[src/rtl/cci_mpf_drain_ctrl.sv]
// Quiesce controller for the AFU side of the null MPF shim: blocks new TX traffic,
// waits for TX silence, optionally fences writes, then waits for the shim to empty.
module cci_mpf_drain_ctrl #(
  parameter int QUIET_CYCLES   = 8,
  parameter int EMPTY_SETTLE   = 4,
  parameter int TIMEOUT_CYCLES = 65536,
  parameter int ISSUE_WRFENCE  = 1,
  parameter int CYCLE_CNT_W    = 20
) (
  input  logic                   clk,
  input  logic                   reset_n,
  input  logic                   drain_req,
  input  logic                   c0TxValid,
  input  logic                   c1TxValid,
  input  logic                   c0TxAlmFullIn,
  input  logic                   c1TxAlmFullIn,
  input  logic                   c0NotEmpty,
  input  logic                   c1NotEmpty,
  input  logic                   fence_ack,
  output logic                   c0TxAlmFull,
  output logic                   c1TxAlmFull,
  output logic                   fence_req,
  output logic                   drain_busy,
  output logic                   drain_done,
  output logic                   drain_timeout,
  output logic [CYCLE_CNT_W-1:0] drain_cycles
);

  localparam int QW = $clog2(QUIET_CYCLES) + 1;
  localparam int SW = $clog2(EMPTY_SETTLE) + 1;
  localparam int TW = $clog2(TIMEOUT_CYCLES) + 1;

  typedef enum logic [2:0] {
    S_IDLE, S_QUIESCE, S_FENCE, S_WAIT_EMPTY, S_DONE
  } state_t;

  state_t                 r_state;
  state_t                 w_next;
  logic [QW-1:0]          r_quiet_cnt;
  logic [SW-1:0]          r_settle_cnt;
  logic [TW-1:0]          r_tmo_cnt;
  logic                   w_active;
  logic                   w_start;
  logic                   w_tx_quiet;
  logic                   w_empty;
  logic                   w_quiet_hit;
  logic                   w_settle_hit;
  logic                   w_tmo_hit;
  logic                   w_success;
  logic                   w_tmo;

  assign w_active     = (r_state == S_QUIESCE) || (r_state == S_FENCE) ||
                        (r_state == S_WAIT_EMPTY);
  assign w_start      = (r_state == S_IDLE) && drain_req;
  assign w_tx_quiet   = ~c0TxValid & ~c1TxValid;
  assign w_empty      = ~c0NotEmpty & ~c1NotEmpty;
  assign w_quiet_hit  = w_tx_quiet && (r_quiet_cnt == QW'(QUIET_CYCLES - 1));
  assign w_settle_hit = w_empty && (r_settle_cnt == SW'(EMPTY_SETTLE - 1));
  // The current cycle is the TIMEOUT_CYCLES-th active one once the count reaches limit-1.
  assign w_tmo_hit    = (r_tmo_cnt >= TW'(TIMEOUT_CYCLES - 1));

  assign c0TxAlmFull = c0TxAlmFullIn | (r_state != S_IDLE);
  assign c1TxAlmFull = c1TxAlmFullIn | (r_state != S_IDLE);

  always_comb begin
    w_next    = r_state;
    w_success = 1'b0;
    w_tmo     = 1'b0;
    case (r_state)
      S_IDLE: if (drain_req) w_next = S_QUIESCE;
      S_QUIESCE: begin
        if (!drain_req)       w_next = S_IDLE;
        else if (w_quiet_hit) w_next = (ISSUE_WRFENCE != 0) ? S_FENCE : S_WAIT_EMPTY;
        else if (w_tmo_hit) begin
          w_next = S_DONE;
          w_tmo  = 1'b1;
        end
      end
      // The fence handshake is never broken; abort and timeout wait for the ack.
      S_FENCE: begin
        if (fence_ack) begin
          if (!drain_req) w_next = S_IDLE;
          else if (w_tmo_hit) begin
            w_next = S_DONE;
            w_tmo  = 1'b1;
          end else w_next = S_WAIT_EMPTY;
        end
      end
      S_WAIT_EMPTY: begin
        if (!drain_req) w_next = S_IDLE;
        else if (w_settle_hit) begin
          w_next    = S_DONE;
          w_success = 1'b1;
        end else if (w_tmo_hit) begin
          w_next = S_DONE;
          w_tmo  = 1'b1;
        end
      end
      S_DONE: if (!drain_req) w_next = S_IDLE;
      default: w_next = S_IDLE;
    endcase
  end

  always_ff @(posedge clk or negedge reset_n) begin
    if (!reset_n) begin
      r_state       <= S_IDLE;
      r_quiet_cnt   <= '0;
      r_settle_cnt  <= '0;
      r_tmo_cnt     <= '0;
      fence_req     <= 1'b0;
      drain_busy    <= 1'b0;
      drain_done    <= 1'b0;
      drain_timeout <= 1'b0;
      drain_cycles  <= '0;
    end else begin
      r_state      <= w_next;
      r_quiet_cnt  <= (r_state == S_QUIESCE && w_tx_quiet) ? r_quiet_cnt + 1'b1 : '0;
      r_settle_cnt <= (r_state == S_WAIT_EMPTY && w_empty) ? r_settle_cnt + 1'b1 : '0;
      if (r_state == S_IDLE) r_tmo_cnt <= '0;
      else if (w_active && r_tmo_cnt != TW'(TIMEOUT_CYCLES)) r_tmo_cnt <= r_tmo_cnt + 1'b1;
      if (w_start) drain_cycles <= '0;
      else if (w_active && !(&drain_cycles)) drain_cycles <= drain_cycles + 1'b1;
      fence_req  <= (w_next == S_FENCE);
      drain_busy <= (w_next != S_IDLE);
      if (w_next == S_IDLE) drain_done <= 1'b0;
      else if (w_success)   drain_done <= 1'b1;
      if (w_start)    drain_timeout <= 1'b0;
      else if (w_tmo) drain_timeout <= 1'b1;
    end
  end

endmodule

[config.mk]
export PLATFORM = ihp-sg13g2
export DESIGN_NAME = cci_mpf_drain_ctrl
export DESIGN_NICKNAME = d
export VERILOG_FILES = /design/src/rtl/cci_mpf_drain_ctrl.sv
export SDC_FILE = /design/constraint.sdc
export NUM_CORES = 1
export LEC_CHECK = 0
export BUFFER_PORTS_ARGS = -buffer_cell sg13g2_buf_2
export CORE_UTILIZATION = 60
export DETAILED_ROUTE_END_ITERATION = 8
export PLACE_DENSITY = 0.85
export SLEW_MARGIN = 15
export SYNTH_ARGS = -nofsm -noshare
export SYNTH_HDL_FRONTEND = slang
export SYNTH_SLANG_ARGS = --single-unit
[constraint.sdc]
create_clock -name clk -period 2.9 [get_ports clk]
set_input_delay 0.435 -clock clk [delete_from_list [all_inputs] [get_ports clk]]
set_output_delay 0.435 -clock clk [all_outputs]
set_load 0.005 [all_outputs]
-- Yosys cells after proc, flatten, opt, wreduce, memory -nomap -nowiden
Index checks and enable logic that the tools add are counted.
- register bits: 51
- logic and storage cells: 81
- add/subtract/negate cells: 4
- order comparisons: 1
- equal/unequal tests: 8
- mux-type cells: 32
- bitwise operators: 8
- reduce and logical (&&, ||, !) cells: 19
- operators with widths (kind ; number):
    two-way mux 20 bit ; 2
    two-way mux 17 bit ; 2
    two-way mux 3 bit ; 11
    adder 20 x 1 -> 20 bit, second input constant ; 1
    AND reduction 20 bit ; 1
    adder 17 x 1 -> 17 bit, second input constant ; 1
    >= comparator 17 x 16 -> 1 bit, second input constant ; 1
    inequality test 17 bit, second input constant ; 1
    one-hot mux 3 bit (5 select lines) ; 1
    two-way mux 1 bit ; 14
    equality test 3 x 2 -> 1 bit, second input constant ; 4
    nonzero test 2 bit ; 4
    logical AND 1 bit ; 7
    zero test 3 bit ; 2
    nonzero test 3 bit ; 2
    adder 4 x 1 -> 4 bit, second input constant ; 1
    equality test 4 x 3 -> 1 bit, second input constant ; 1
    two-way mux 4 bit ; 1
    inverter 1 bit ; 4
    adder 3 x 1 -> 3 bit, second input constant ; 1
    equality test 3 x 1 -> 1 bit, second input constant ; 1
    equality test 3 bit, second input constant ; 1
    one-hot mux 1 bit (3 select lines) ; 1
    AND 1 bit ; 2
    3 further kinds ; 5

-- Longest topological paths before layout
Gate-level depths: netlist of run 1.
- word-level depth: 8
- gate-level depth with buffers: 8
- mapped depth without buffers: 6

-- Worst setup path after synthesis of run 1
OpenSTA, ideal clock, no wires.
- path type: register to register
- start point: register drain_cycles[1]
- end point: register drain_cycles[18]
- data arrival time: 1.146 ns
- path slack: 1.630 ns
- stages on the path, launching flop included: 7
- buffers on the path: 0
- clock period less this slack: 1.270 ns
- cell sequence: dfrbpq_1 and4_2 and3_1 nand3b_1 nor3_2 and4_1 nor3_1
- longest elaborated chain between the ends: 4
- elaborated cells between the ends (all ways): 7
- those cells by class: add/sub (1); mux (2); reduce/logical (4)
- ends and longest elaborated chain (item ; RTL line ; RTL):
    start: declaration ; 26 ; output logic [CYCLE_CNT_W-1:0] drain_cycles
    start signal: assignment ; 122 ; else if (w_active && !(&drain_cycles)) drain_cycles <= drain_cycles + 1'b1;
    parallel branches: the longest is 4 deep, another holds adder 20 x 1 -> 20 bit ; - ;
Several ways; the timed one is not identified. The select of a mux whose other input is x is not followed.
A chain may end at the register's enable or synchronous reset.

-- Worst setup path after layout of run 1
- start point: register r_state[1]
- end point: output port c0TxAlmFull
- longest elaborated chain between the ends: 2
- ends and longest elaborated chain (item ; RTL line ; RTL):
    start: declaration ; 37 ; state_t r_state;
    start signal: assignment ; 116 ; r_state <= w_next;
    nonzero test 3 bit ; 62 ; assign c0TxAlmFull = c0TxAlmFullIn | (r_state != S_IDLE);
    OR 1 bit ; 62 ;
    end: declaration ; 20 ; output logic c0TxAlmFull,
Every way passes these cells.

==> metrics.csv, run 1 <==
metric;value;unit
outcome;finished clean;
largest area contributor in the netlist;dfrbpq_1;
pin count of the biggest net entering global routing;9;
Sum Neg Setup Slack;0;ps
Max stage delay on crit path;230;ps
f_max;641.8;MHz
worst endpoint required time;2470;ps
Worst-path clk slew;50;ps
CP endpoint kind;output pin;
Top delay family on crit path;simple AND/OR/NAND/NOR gates;
initial core utilization;61.81;%
Setup WS post-layout;1342;ps
Post-Syn Instances;283;
syn nets;293;
Layout Nets;346;
Metal3 Track Usage GR;10.64;%
Pwr Density;269.5;mW/mm2
Die Y;124.2;um
buffers plus inverters on the worst setup path;2;
post-synthesis average cell area;16.86;um2
first-pass GRT wire length;12550;um
Ys Warns;1;
Syn-to-layout area delta;10.65;%
row count;23;
CP startpoint kind;flip-flop;
later-pin clock latency in the skew report;230;ps
cts repair resizes;0;
actual slew at the worst max-slew pin;358.5;ps
Metal3 routed wirelength;3296;um
initial DRC count;148;
drt pass-1 iters;4;
ant diodes;0;
Max FO, Critical Path;7;
GRT Max-Usage Layer;Metal2;
initial antenna violation count;0;
worst r2r path cells;8;
crit-path cells;or2_1, nor2_1, buf_1, nand2b_1, buf_2;
via/cell ratio;6.257;
Metal4 WL post-DR;156;um
synthesized area;0.004772;mm2
WL final;7559;um
Max clock buf depth;2;
DIE WIDTH;124.2;um
cts hold-fix bufs;0;
gpl congestion;0.4996;
Distinct cells, synth;31;
# setup viols final;0;
Final Power;1.423;mW
max-fanout violation count;0;
DRT antenna net count;0;
final routed DRC violation total;0;
DP Worst Slack;1503;ps
Slew headroom;85.70;%
vias in the first global route;2129;
I/O Buffers;35;
Yosys reg bits;51;
crit path max-delay cell type;dfrbpq_1;
WP depth;5;
WS Path Type;reg2out;
Final Hold Fails;0;
fraction of layout cells with a size suffix above 1;14.45;%
post-CTS setup buffer count;0;
CTS buffer count;9;
Peak VDD IR;2379;uV
RSZ-0062 raised after global routing;no;
Sink Count;51;
H-tree Lvls;3;
Final Cycle Share;53.73;%
WHS Path Cells;2;
half-perimeter wire length after placement;5785;um
MaxCap Viol Count;0;
WL Metal2;4106;um
core area;0.007720;mm2
Final Skew;3.816;ps
sequential area share after synthesis;52.36;%
Die Area;0.01542;mm2
ys flop type;dfrbpq_1;
CTS tree;built;
Worst EP arrival;1120;ps
Synth area leaders;dfrbpq_1 (52%), nor2_1 (6.4%), a21oi_1 (4.0%), xor2_1 (3.3%), nand3_1 (3.2%);
Clock Root Buffer;buf_4;
GR Overflow Total;0;
num ports;36;
grt Metal4 use;0;%
Hold WS;299.8;ps
Hold WC Path Type;reg2reg;
tap cells;0;
fin. max-slew vios;0;
Avg WL per Cell;22.30;um
post-synth top area share;52.36;%
DR vias;2121;
GRT Overall Usage;7.099;%
crit path time final;1558;ps
P_leak;175.5;nW
global routing usage on Metal2;18.81;%
synth_stat cells (all sizes together) (3+ instances only):
cell / n
nor4: 8
nand2: 16
nor3: 17
and2: 6
buf: 8
inv: 10
a21oi: 22
nor2b: 5
a221oi: 3
xor2: 11
xnor2: 10
nand3b: 4
dfrbpq: 51
nand3: 17
nor2: 42
nand4: 11
a21o: 6
nand2b: 5
and4: 7
or3: 3
and3: 3
o21ai: 13
routing by layer:
layer	vias to the layer above	share of wire, %
Metal5	-	0
Metal1	1154	-
Metal2	931	54
Metal3	36	44
Metal4	0	2.1
power by group:
part | internal (mW) | total (mW) | switching, mW
sequential | 1.00 | 1.03 | 0.0313
clock | 0.120 | 0.268 | 0.149
combinational | 0.0516 | 0.121 | 0.0693
cell families (layout without fill, tap and decap cells):
group	Yosys count	in the layout	synth area share [%]
compound gates	45	45	9.505
xor+xnor	21	21	6.388
buf+inv	18	74	2.738
flops	51	51	52.36
simple gates	148	148	29.01
path summary, 6_finish.rpt:
check,endpoint,slack [ps],startpoint
min reg2reg,r_settle_cnt[2],300,r_settle_cnt[2]
max in group asynchronous,r_state[2],1770,reset_n
min,r_settle_cnt[2],300,r_settle_cnt[2]
max reg2reg,drain_done,1440,r_state[2]
min in group asynchronous,drain_cycles[11],420,reset_n
max,c0TxAlmFull,1340,r_state[1]
flip-flops by register name, summed over array words and instances (netlist names):
| signal | flops |
|---|---|
| drain_busy | 1 |
| drain_cycles | 20 |
| drain_done | 1 |
| drain_timeout | 1 |
| fence_req | 1 |
| r_quiet_cnt | 4 |
| r_settle_cnt | 3 |
| r_state | 3 |
| r_tmo_cnt | 17 |
final cells by class:
type	instances	area (um2)
sequential	51	2498
fill	376	2440
multi-input combinational	214	2143
timing repair buffer	50	426.4
clock buffer	9	130.6
inverter	10	54.43
clock inverter	5	27.22
per-stage QoR:
| stage | instance area [um2] | std cells | util [%] |
|---|---|---|---|
| floorplan | 4772 | 283 | - |
| global placement | 5122 | 325 | 66.35 |
| detailed placement | 5122 | 325 | 66.35 |
| CTS | 5280 | 339 | 68.39 |
| global route | 5280 | 339 | 68.39 |
| finish | 5280 | 339 | 68.39 |
worst min-delay path, cell delays in order (launching register included):
cell      delay [ps]
dfrbpq_1         180
nand2_1           30
a21oi_1           60
placed cells by master (no fill, tap or decap), types with 6 or more instances in the layout:
master and n:
nand2_1 16, nor2_1 42, and4_1 6, xnor2_1 10, o21ai_1 13, nand4_1 11
and2_1 6, buf_4 9, xor2_1 11, a21oi_1 21, buf_1 15, nor4_1 7
dfrbpq_1 51, nor3_1 15, nand3_1 17, inv_1 15, a21o_1 6, buf_2 35
No activity file was read; power rests on OpenSTA's default activity.
==> inputs of run 2 (changes only) <==
--- a/config.mk
+++ b/config.mk
@@ -5,10 +5,11 @@
 export SDC_FILE = /design/constraint.sdc
 export NUM_CORES = 1
 export LEC_CHECK = 0
+export ABC_AREA = 1
 export BUFFER_PORTS_ARGS = -buffer_cell sg13g2_buf_2
-export CORE_UTILIZATION = 60
+export CORE_UTILIZATION = 52
 export DETAILED_ROUTE_END_ITERATION = 8
-export PLACE_DENSITY = 0.85
+export PLACE_DENSITY = 0.78
 export SLEW_MARGIN = 15
 export SYNTH_ARGS = -nofsm -noshare
 export SYNTH_HDL_FRONTEND = slang
==> constraint.sdc (replaced) <==
create_clock -name clk -period 1.29 [get_ports clk]
set_input_delay 0.1935 -clock clk [delete_from_list [all_inputs] [get_ports clk]]
set_output_delay 0.1935 -clock clk [all_outputs]
set_load 0.005 [all_outputs]
==> run 2 against run 1 <==
Net effect:
- the flow now finishes with violations (negative setup slack)
- wire length grew 30%
- area after synthesis grew 0.30%
- worst setup slack got worse by 1800 ps
- flip-flop and latch count unchanged
- critical endpoint is now drain_cycles[6]
- largest power group unchanged
==> metrics.csv, run 2 <==
metric;value;unit;change
Synth area leaders;dfrbpq_1 (52%), nand2_1 (9.6%), nor2_1 (7.0%), inv_1 (5.7%), nand3_1 (4.5%);;
fraction of layout cells with a size suffix above 1;35.52;%;+21 points
later-pin clock latency in the skew report;230;ps;about the same
Final Hold Fails;0;;unchanged
Slew headroom;90.37;%;+4.7 points
largest area contributor in the netlist;dfrbpq_1;;
CTS tree;built;;
Critical R2R Capture;drain_cycles[6];;
commonest non-fill, non-tap cell in the layout;buf_1;;
Hold Path Origin;drain_req;;
Pwr Density;520.8;mW/mm2;+93%
pin count of the biggest net entering global routing;9;;unchanged
WHS Endpoint;drain_timeout;;
Avg WL per Cell;20.76;um;-6.9%
post-synthesis average cell area;14.50;um2;-14%
Metal3 routed wirelength;3776;um;+15%
via/cell ratio;5.562;;-11%
sequential area share after synthesis;52.20;%;-0.16 points
tap cells;0;;unchanged
Max clock buf depth;2;;unchanged
fin. max-slew vios;0;;unchanged
WHS Path Cells;2;;unchanged
# setup viols final;43;;+43
DR vias;2631;;+24%
leading cell types in the layout, fill and taps excluded;buf_1 (74), buf_2 (49), inv_1 (46), dfrbpq_1 (45), nand2_2 (33);;
DP Worst Slack;-404.7;ps;-1907 ps
ant diodes;0;;unchanged
Yosys reg bits;51;;unchanged
Final Cycle Share;134.0;%;
worst endpoint required time;1400;ps;-1070 ps
top post-synthesis cells by count;nand2_1 (63), dfrbpq_1 (51), inv_1 (50), nor2_1 (46), nand3_1 (24);;
GR Overflow Total;0;;unchanged
vias in the first global route;2562;;+20%
num ports;36;;unchanged
Sink Count;51;;unchanged
Hold WC Path Type;in2reg;;
max-fanout violation count;0;;unchanged
worst r2r path cells;13;;+5
GRT Overall Usage;7.555;%;+0.46 points
gpl congestion;0.4772;;-4.5%
row count;25;;+8.7%
initial core utilization;53.03;%;-8.8 points
Metal4 WL post-DR;475;um;+200%
Clock Root Buffer;buf_4;;
Setup WS post-layout;-438.5;ps;-1780 ps
failing checks;negative setup slack;;
initial DRC count;204;;+38%
half-perimeter wire length after placement;6566;um;+13%
WS Path Type;reg2reg;;
syn nets;340;;+16%
crit path time final;1728;ps;
final routed DRC violation total;0;;unchanged
first-pass GRT wire length;15210;um;+21%
most common cell in the netlist;nand2_1;;
Worst-path clk slew;50;ps;about the same
Most flops, register;drain_cycles;;
outcome;complete, but fails checks;;
Die Area;0.01715;mm2;+11%
CTS buffer count;9;;unchanged
# fillers;416;;+11%
top flop regs;drain_cycles (20), r_tmo_cnt (17), r_quiet_cnt (4);;
cell area after layout;0.006481;mm2;+23%
core area;0.009027;mm2;+17%
Final Skew;7.609;ps;+3.793 ps
Max FO, Critical Path;7;;unchanged
drt pass-1 iters;4;;unchanged
ys flop type;dfrbpq_1;;
WL final;9821;um;+30%
Syn-to-layout area delta;35.41;%;
synthesized area;0.004786;mm2;+0.30%
Ys Warns;1;;unchanged
actual slew at the worst max-slew pin;241.5;ps;-117.0 ps
Post-DP Area;0.005663;mm2;+11%
CP endpoint kind;flip-flop;;
I/O Buffers;35;;unchanged
DIE WIDTH;130.9;um;+5.4%
f_max;578.5;MHz;
WL Metal2;5569;um;+36%
Post-Syn Instances;330;;+17%
R2R setup slack;-440;ps;-1880 ps
Peak VDD IR;5518;uV;+130%
Worst EP arrival;1830;ps;+710 ps
Register Area;0.002509;mm2;+0.44%
CP startpoint kind;flip-flop;;
P_leak;200.0;nW;+14%
Distinct cells, synth;25;;-19%
Final Instance Count excl. Fillers;473;;+40%
post-synth top area share;52.20;%;-0.16 points
Layout Nets;478;;+38%
RSZ-0062 raised after global routing;yes;;
DRT antenna net count;0;;unchanged
area of the multi-input gates;0.002264;mm2;+5.7%
initial antenna violation count;0;;unchanged
Reg-to-Reg Start;drain_cycles[1];;
MaxCap Viol Count;0;;unchanged
H-tree Lvls;3;;unchanged
max reg flops;20;;unchanged
Die Y;130.9;um;+5.4%
dpl cells;431;;+33%
## run 2: cell types whose count changed after synthesis, sizes merged, moves of 7 or more
cell	before	now
nand3	17	24
nor3	17	27
nand2	16	65
xor2	11	3
and4	7	0
inv	10	51
## run 2: critical path, cell delays in order, from the launching register on
cell	delay, ps
dfrbpq_2	200
nand2_2	60
nor3_2	80
nand4_1	160
nor3_2	120
nand4_1	160
nor3_2	110
nand3_1	140
nor3_2	110
nand3_1	130
buf_4	140
nand2_2	50
nand2_1	70
nor2_1	80
## run 2: how the worst max path moves through the flow
| stage | cells after the start | slack (ps) | startpoint | endpoint |
|---|---|---|---|---|
| finish | 13 | -440 | drain_cycles[1] | drain_cycles[6] |
| global route | 13 | -600 | drain_cycles[1] | drain_cycles[6] |
| CTS | 13 | -390 | drain_cycles[1] | drain_cycles[7] |
| detailed placement | 13 | -400 | drain_cycles[2] | drain_cycles[7] |
| global placement | 13 | -320 | drain_cycles[2] | drain_cycles[9] |
| floorplan | 15 | -640 | drain_cycles[1] | drain_cycles[14] |
## run 2: kinds of logic (layout without fill, tap and decap cells)
kind of cell	Yosys count	count (layout)	synth area share, %
compound gates	31	31	6.215
buf+inv	57	200	7.733
flops	51	51	52.20
simple gates	184	184	31.73
xor+xnor	7	7	2.123
## run 2: area by class of cell
class / instances / share of cell area [%]
sequential: 51 / 38.72
multi-input combinational: 222 / 34.94
timing repair buffer: 133 / 19.06
inverter: 51 / 4.619
clock buffer: 11 / 2.240
clock inverter: 5 / 0.4199
## run 2: stage by stage
stage	TNS (ps)	total power [mW]	hold WS [ps]	utilization, %
4_1_cts	-9501	3.318	136.5	67.76
2_1_floorplan	-11840	2.486	245.6	-
3_5_place_dp	-8954	2.666	258.9	62.73
3_3_place_gp	-7033	2.659	254.7	62.73
5_1_grt	-19090	3.509	150.9	71.80
6_report	-12730	3.376	154.6	71.80
## run 2: metal layers
layer   up-vias  track usage, %  part of all wire, %
Metal1     1380               -                    -
Metal2     1178           20.97                   57
Metal3       73           10.65                   38
Metal4        0               0                  4.8
Metal5        -               0                    0
## run 2: power by group
group | switching [mW] | internal (mW)
Sequential | 0.0276 | 2.24
Combinational | 0.251 | 0.221
Clock | 0.349 | 0.287
Total | 0.628 | 2.75
## run 2: timing repair
action / in CTS / in global routing
setup buffers: 21 / 14
setup endpoints to repair: 34 / 44
pin swaps: 15 / 29
gates resized for setup: 36 / 65
hold buffers: 0 / 0
==> inputs of run 3 (changes only) <==
--- a/config.mk
+++ b/config.mk
@@ -7,9 +7,11 @@
 export LEC_CHECK = 0
 export ABC_AREA = 1
 export BUFFER_PORTS_ARGS = -buffer_cell sg13g2_buf_2
-export CORE_UTILIZATION = 52
+export CELL_PAD_IN_SITES_DETAIL_PLACEMENT = 0
+export CELL_PAD_IN_SITES_GLOBAL_PLACEMENT = 2
+export CORE_UTILIZATION = 33
 export DETAILED_ROUTE_END_ITERATION = 8
-export PLACE_DENSITY = 0.78
+export PLACE_DENSITY_LB_ADDON = 0.1
 export SLEW_MARGIN = 15
 export SYNTH_ARGS = -nofsm -noshare
 export SYNTH_HDL_FRONTEND = slang
==> constraint.sdc (replaced) <==
create_clock -name clk -period 1.5 [get_ports clk]
set_input_delay 0.225 -clock clk [delete_from_list [all_inputs] [get_ports clk]]
set_output_delay 0.225 -clock clk [all_outputs]
set_load 0.005 [all_outputs]
==> run 3 against run 2 <==
Net effect:
- the run still ends with negative setup slack unresolved
- via count down 11%
- register-to-register slack improved by 240 ps
- total power shrank 15%
- maximum frequency is 1.6% higher
- worst setup slack better by 240 ps
- global-route usage fell by 2.1 points
- sequential share of layout area rose by 2.9 points
- sequential power decreased by 14%
- clock power shrank 10%
- wire length decreased by 6.9%
- combinational power decreased by 25%
- die area increased by 41%
- critical path type unchanged
- critical endpoint is now drain_cycles[10]
==> metrics.csv, run 3 (synthesis gave the netlist of run 2 again) <==
metric;value;unit;change
GR Overflow Total;0;;unchanged
CP startpoint kind;flip-flop;;
Final Skew;9.216;ps;+1.606 ps
Sink Count;51;;unchanged
fraction of layout cells with a size suffix above 1;29.48;%;-6.0 points
Worst EP arrival;1820;ps;about the same
GRT Max-Usage Layer;Metal2;;
Register Area;0.002511;mm2;about the same
global routing usage on Metal2;13.47;%;-7.5 points
Avg WL per Cell;20.74;um;-0.12%
GRT Overall Usage;5.460;%;-2.1 points
# setup viols final;19;;-56%
vias in the first global route;2536;;-1.0%
Clock Root Buffer;buf_4;;
cts hold-fix bufs;0;;unchanged
Metal3 Track Usage GR;8.869;%;-1.8 points
Final Cycle Share;113.4;%;-21 points
fin. max-slew vios;0;;unchanged
DIE WIDTH;155.4;um;+19%
top flop regs;drain_cycles (20), r_tmo_cnt (17), r_quiet_cnt (4);;
post-layout util;42.93;%;-29 points
core area;0.01406;mm2;+56%
f_max;587.9;MHz;+1.6%
commonest non-fill, non-tap cell in the layout;buf_1;;
cell area after layout;0.006037;mm2;-6.9%
later-pin clock latency in the skew report;250;ps;+20 ps
Syn-to-layout area delta;26.12;%;
worst endpoint required time;1620;ps;+220 ps
grt Metal4 use;0;%;unchanged
final routed DRC violation total;0;;unchanged
# fillers;908;;+120%
tap cells;0;;unchanged
Final Hold Fails;0;;unchanged
Pwr Density;475.7;mW/mm2;-8.7%
pin count of the biggest net entering global routing;9;;unchanged
max reg flops;20;;unchanged
WS Path Type;reg2reg;;
outcome;complete, but fails checks;;
MaxCap Viol Count;0;;unchanged
area of the multi-input gates;0.002121;mm2;-6.3%
Die Y;155.4;um;+19%
Setup WS post-layout;-200.9;ps;+237.6 ps
Most flops, register;drain_cycles;;
initial core utilization;34.04;%;-19 points
drt pass-1 iters;4;;unchanged
CTS buffer count;9;;unchanged
actual slew at the worst max-slew pin;286.9;ps;+45.36 ps
Slew headroom;88.56;%;-1.8 points
half-perimeter wire length after placement;6812;um;+3.7%
CTS tree;built;;
I/O Buffers;35;;unchanged
Die Area;0.02416;mm2;+41%
Layout Nets;446;;-6.7%
crit path time final;1701;ps;-27.60 ps
first-pass GRT wire length;14950;um;-1.7%
initial antenna violation count;0;;unchanged
H-tree Lvls;3;;unchanged
CP endpoint kind;flip-flop;;
Hold WC Path Type;in2reg;;
Max clock buf depth;2;;unchanged
Worst-path clk slew;60;ps;about the same
leading cell types in the layout, fill and taps excluded;buf_1 (50), inv_1 (49), dfrbpq_1 (44), buf_2 (43), nor2_1 (38);;
Hold WS;173.2;ps;+18.60 ps
num ports;36;;unchanged
P_leak;522.2;nW;+160%
DR vias;2353;;-11%
failing checks;negative setup slack;;
Final Instance Count excl. Fillers;441;;-6.8%
Post-DP Area;0.005496;mm2;-2.9%
gpl congestion;0.4564;;-4.4%
DRT antenna net count;0;;unchanged
dpl cells;412;;-4.4%
via/cell ratio;5.336;;-4.1%
Max FO, Critical Path;7;;unchanged
ant diodes;0;;unchanged
max-fanout violation count;0;;unchanged
row count;31;;+24%
RSZ-0062 raised after global routing;yes;;
initial DRC count;110;;-46%
Peak VDD IR;7055;uV;+28%
WL final;9146;um;-6.9%
run 3: cell types whose count changed in the layout (fill, tap and decap cells not counted), sizes merged:
cell  before  now
buf      144  112
run 3: layout make-up:
type | count | area share, %
inverter | 51 | 4.869
clock inverter | 5 | 0.4509
multi-input combinational | 222 | 35.14
clock buffer | 11 | 2.405
timing repair buffer | 101 | 15.54
sequential | 51 | 41.60
run 3: worst paths after layout:
kind,slack [ps],end,cells after the start,from
max reg2reg,-200,drain_cycles[10],14,drain_cycles[1]
min in group asynchronous,210,r_quiet_cnt[3],1,reset_n
min reg2reg,270,r_quiet_cnt[0],1,r_quiet_cnt[0]
max in group asynchronous,870,drain_cycles[7],3,reset_n
min,170,drain_timeout,2,drain_req
max,-200,drain_cycles[10],14,drain_cycles[1]
run 3: stage by stage:
| stage | total power [mW] | setup WS (ps) | setup TNS [ps] |
|---|---|---|---|
| CTS | 2.889 | -217.8 | -3983 |
| detailed placement | 2.291 | -240.7 | -4471 |
| finish | 2.872 | -200.9 | -3233 |
| floorplan | 2.130 | -432.9 | -7491 |
| global placement | 2.293 | -161.1 | -2983 |
| global route | 3.001 | -414.6 | -8208 |
run 3: worst max-delay path, stage by stage (launching register included):
cell	delay [ps]
dfrbpq_2	200
nand2_2	60
nor3_2	80
nand4_1	170
nor3_2	130
nand4_1	160
nor3_2	110
nand3_1	120
nor3_2	100
nand3_1	130
buf_4	130
buf_1	80
nand2_2	30
nand2_2	40
a21oi_2	50
run 3: where the power goes:
group | switching [mW] | internal, mW
Clock | 0.323 | 0.247
Combinational | 0.194 | 0.157
Sequential | 0.0247 | 1.93
Total | 0.541 | 2.33
run 3: metal layers:
metal	up-vias	wire length, um	share of wire, %
Metal1	1314	-	-
Metal2	1031	5025	55
Metal3	8	4101	45
Metal4	0	18	0.20
Metal5	-	0	0
run 3: timing repair:
action,CTS,global route
setup buffers,5,8
pin swaps,7,16
endpoints found under the setup margin,27,41
gates cloned,0,0
gates resized for setup,28,39
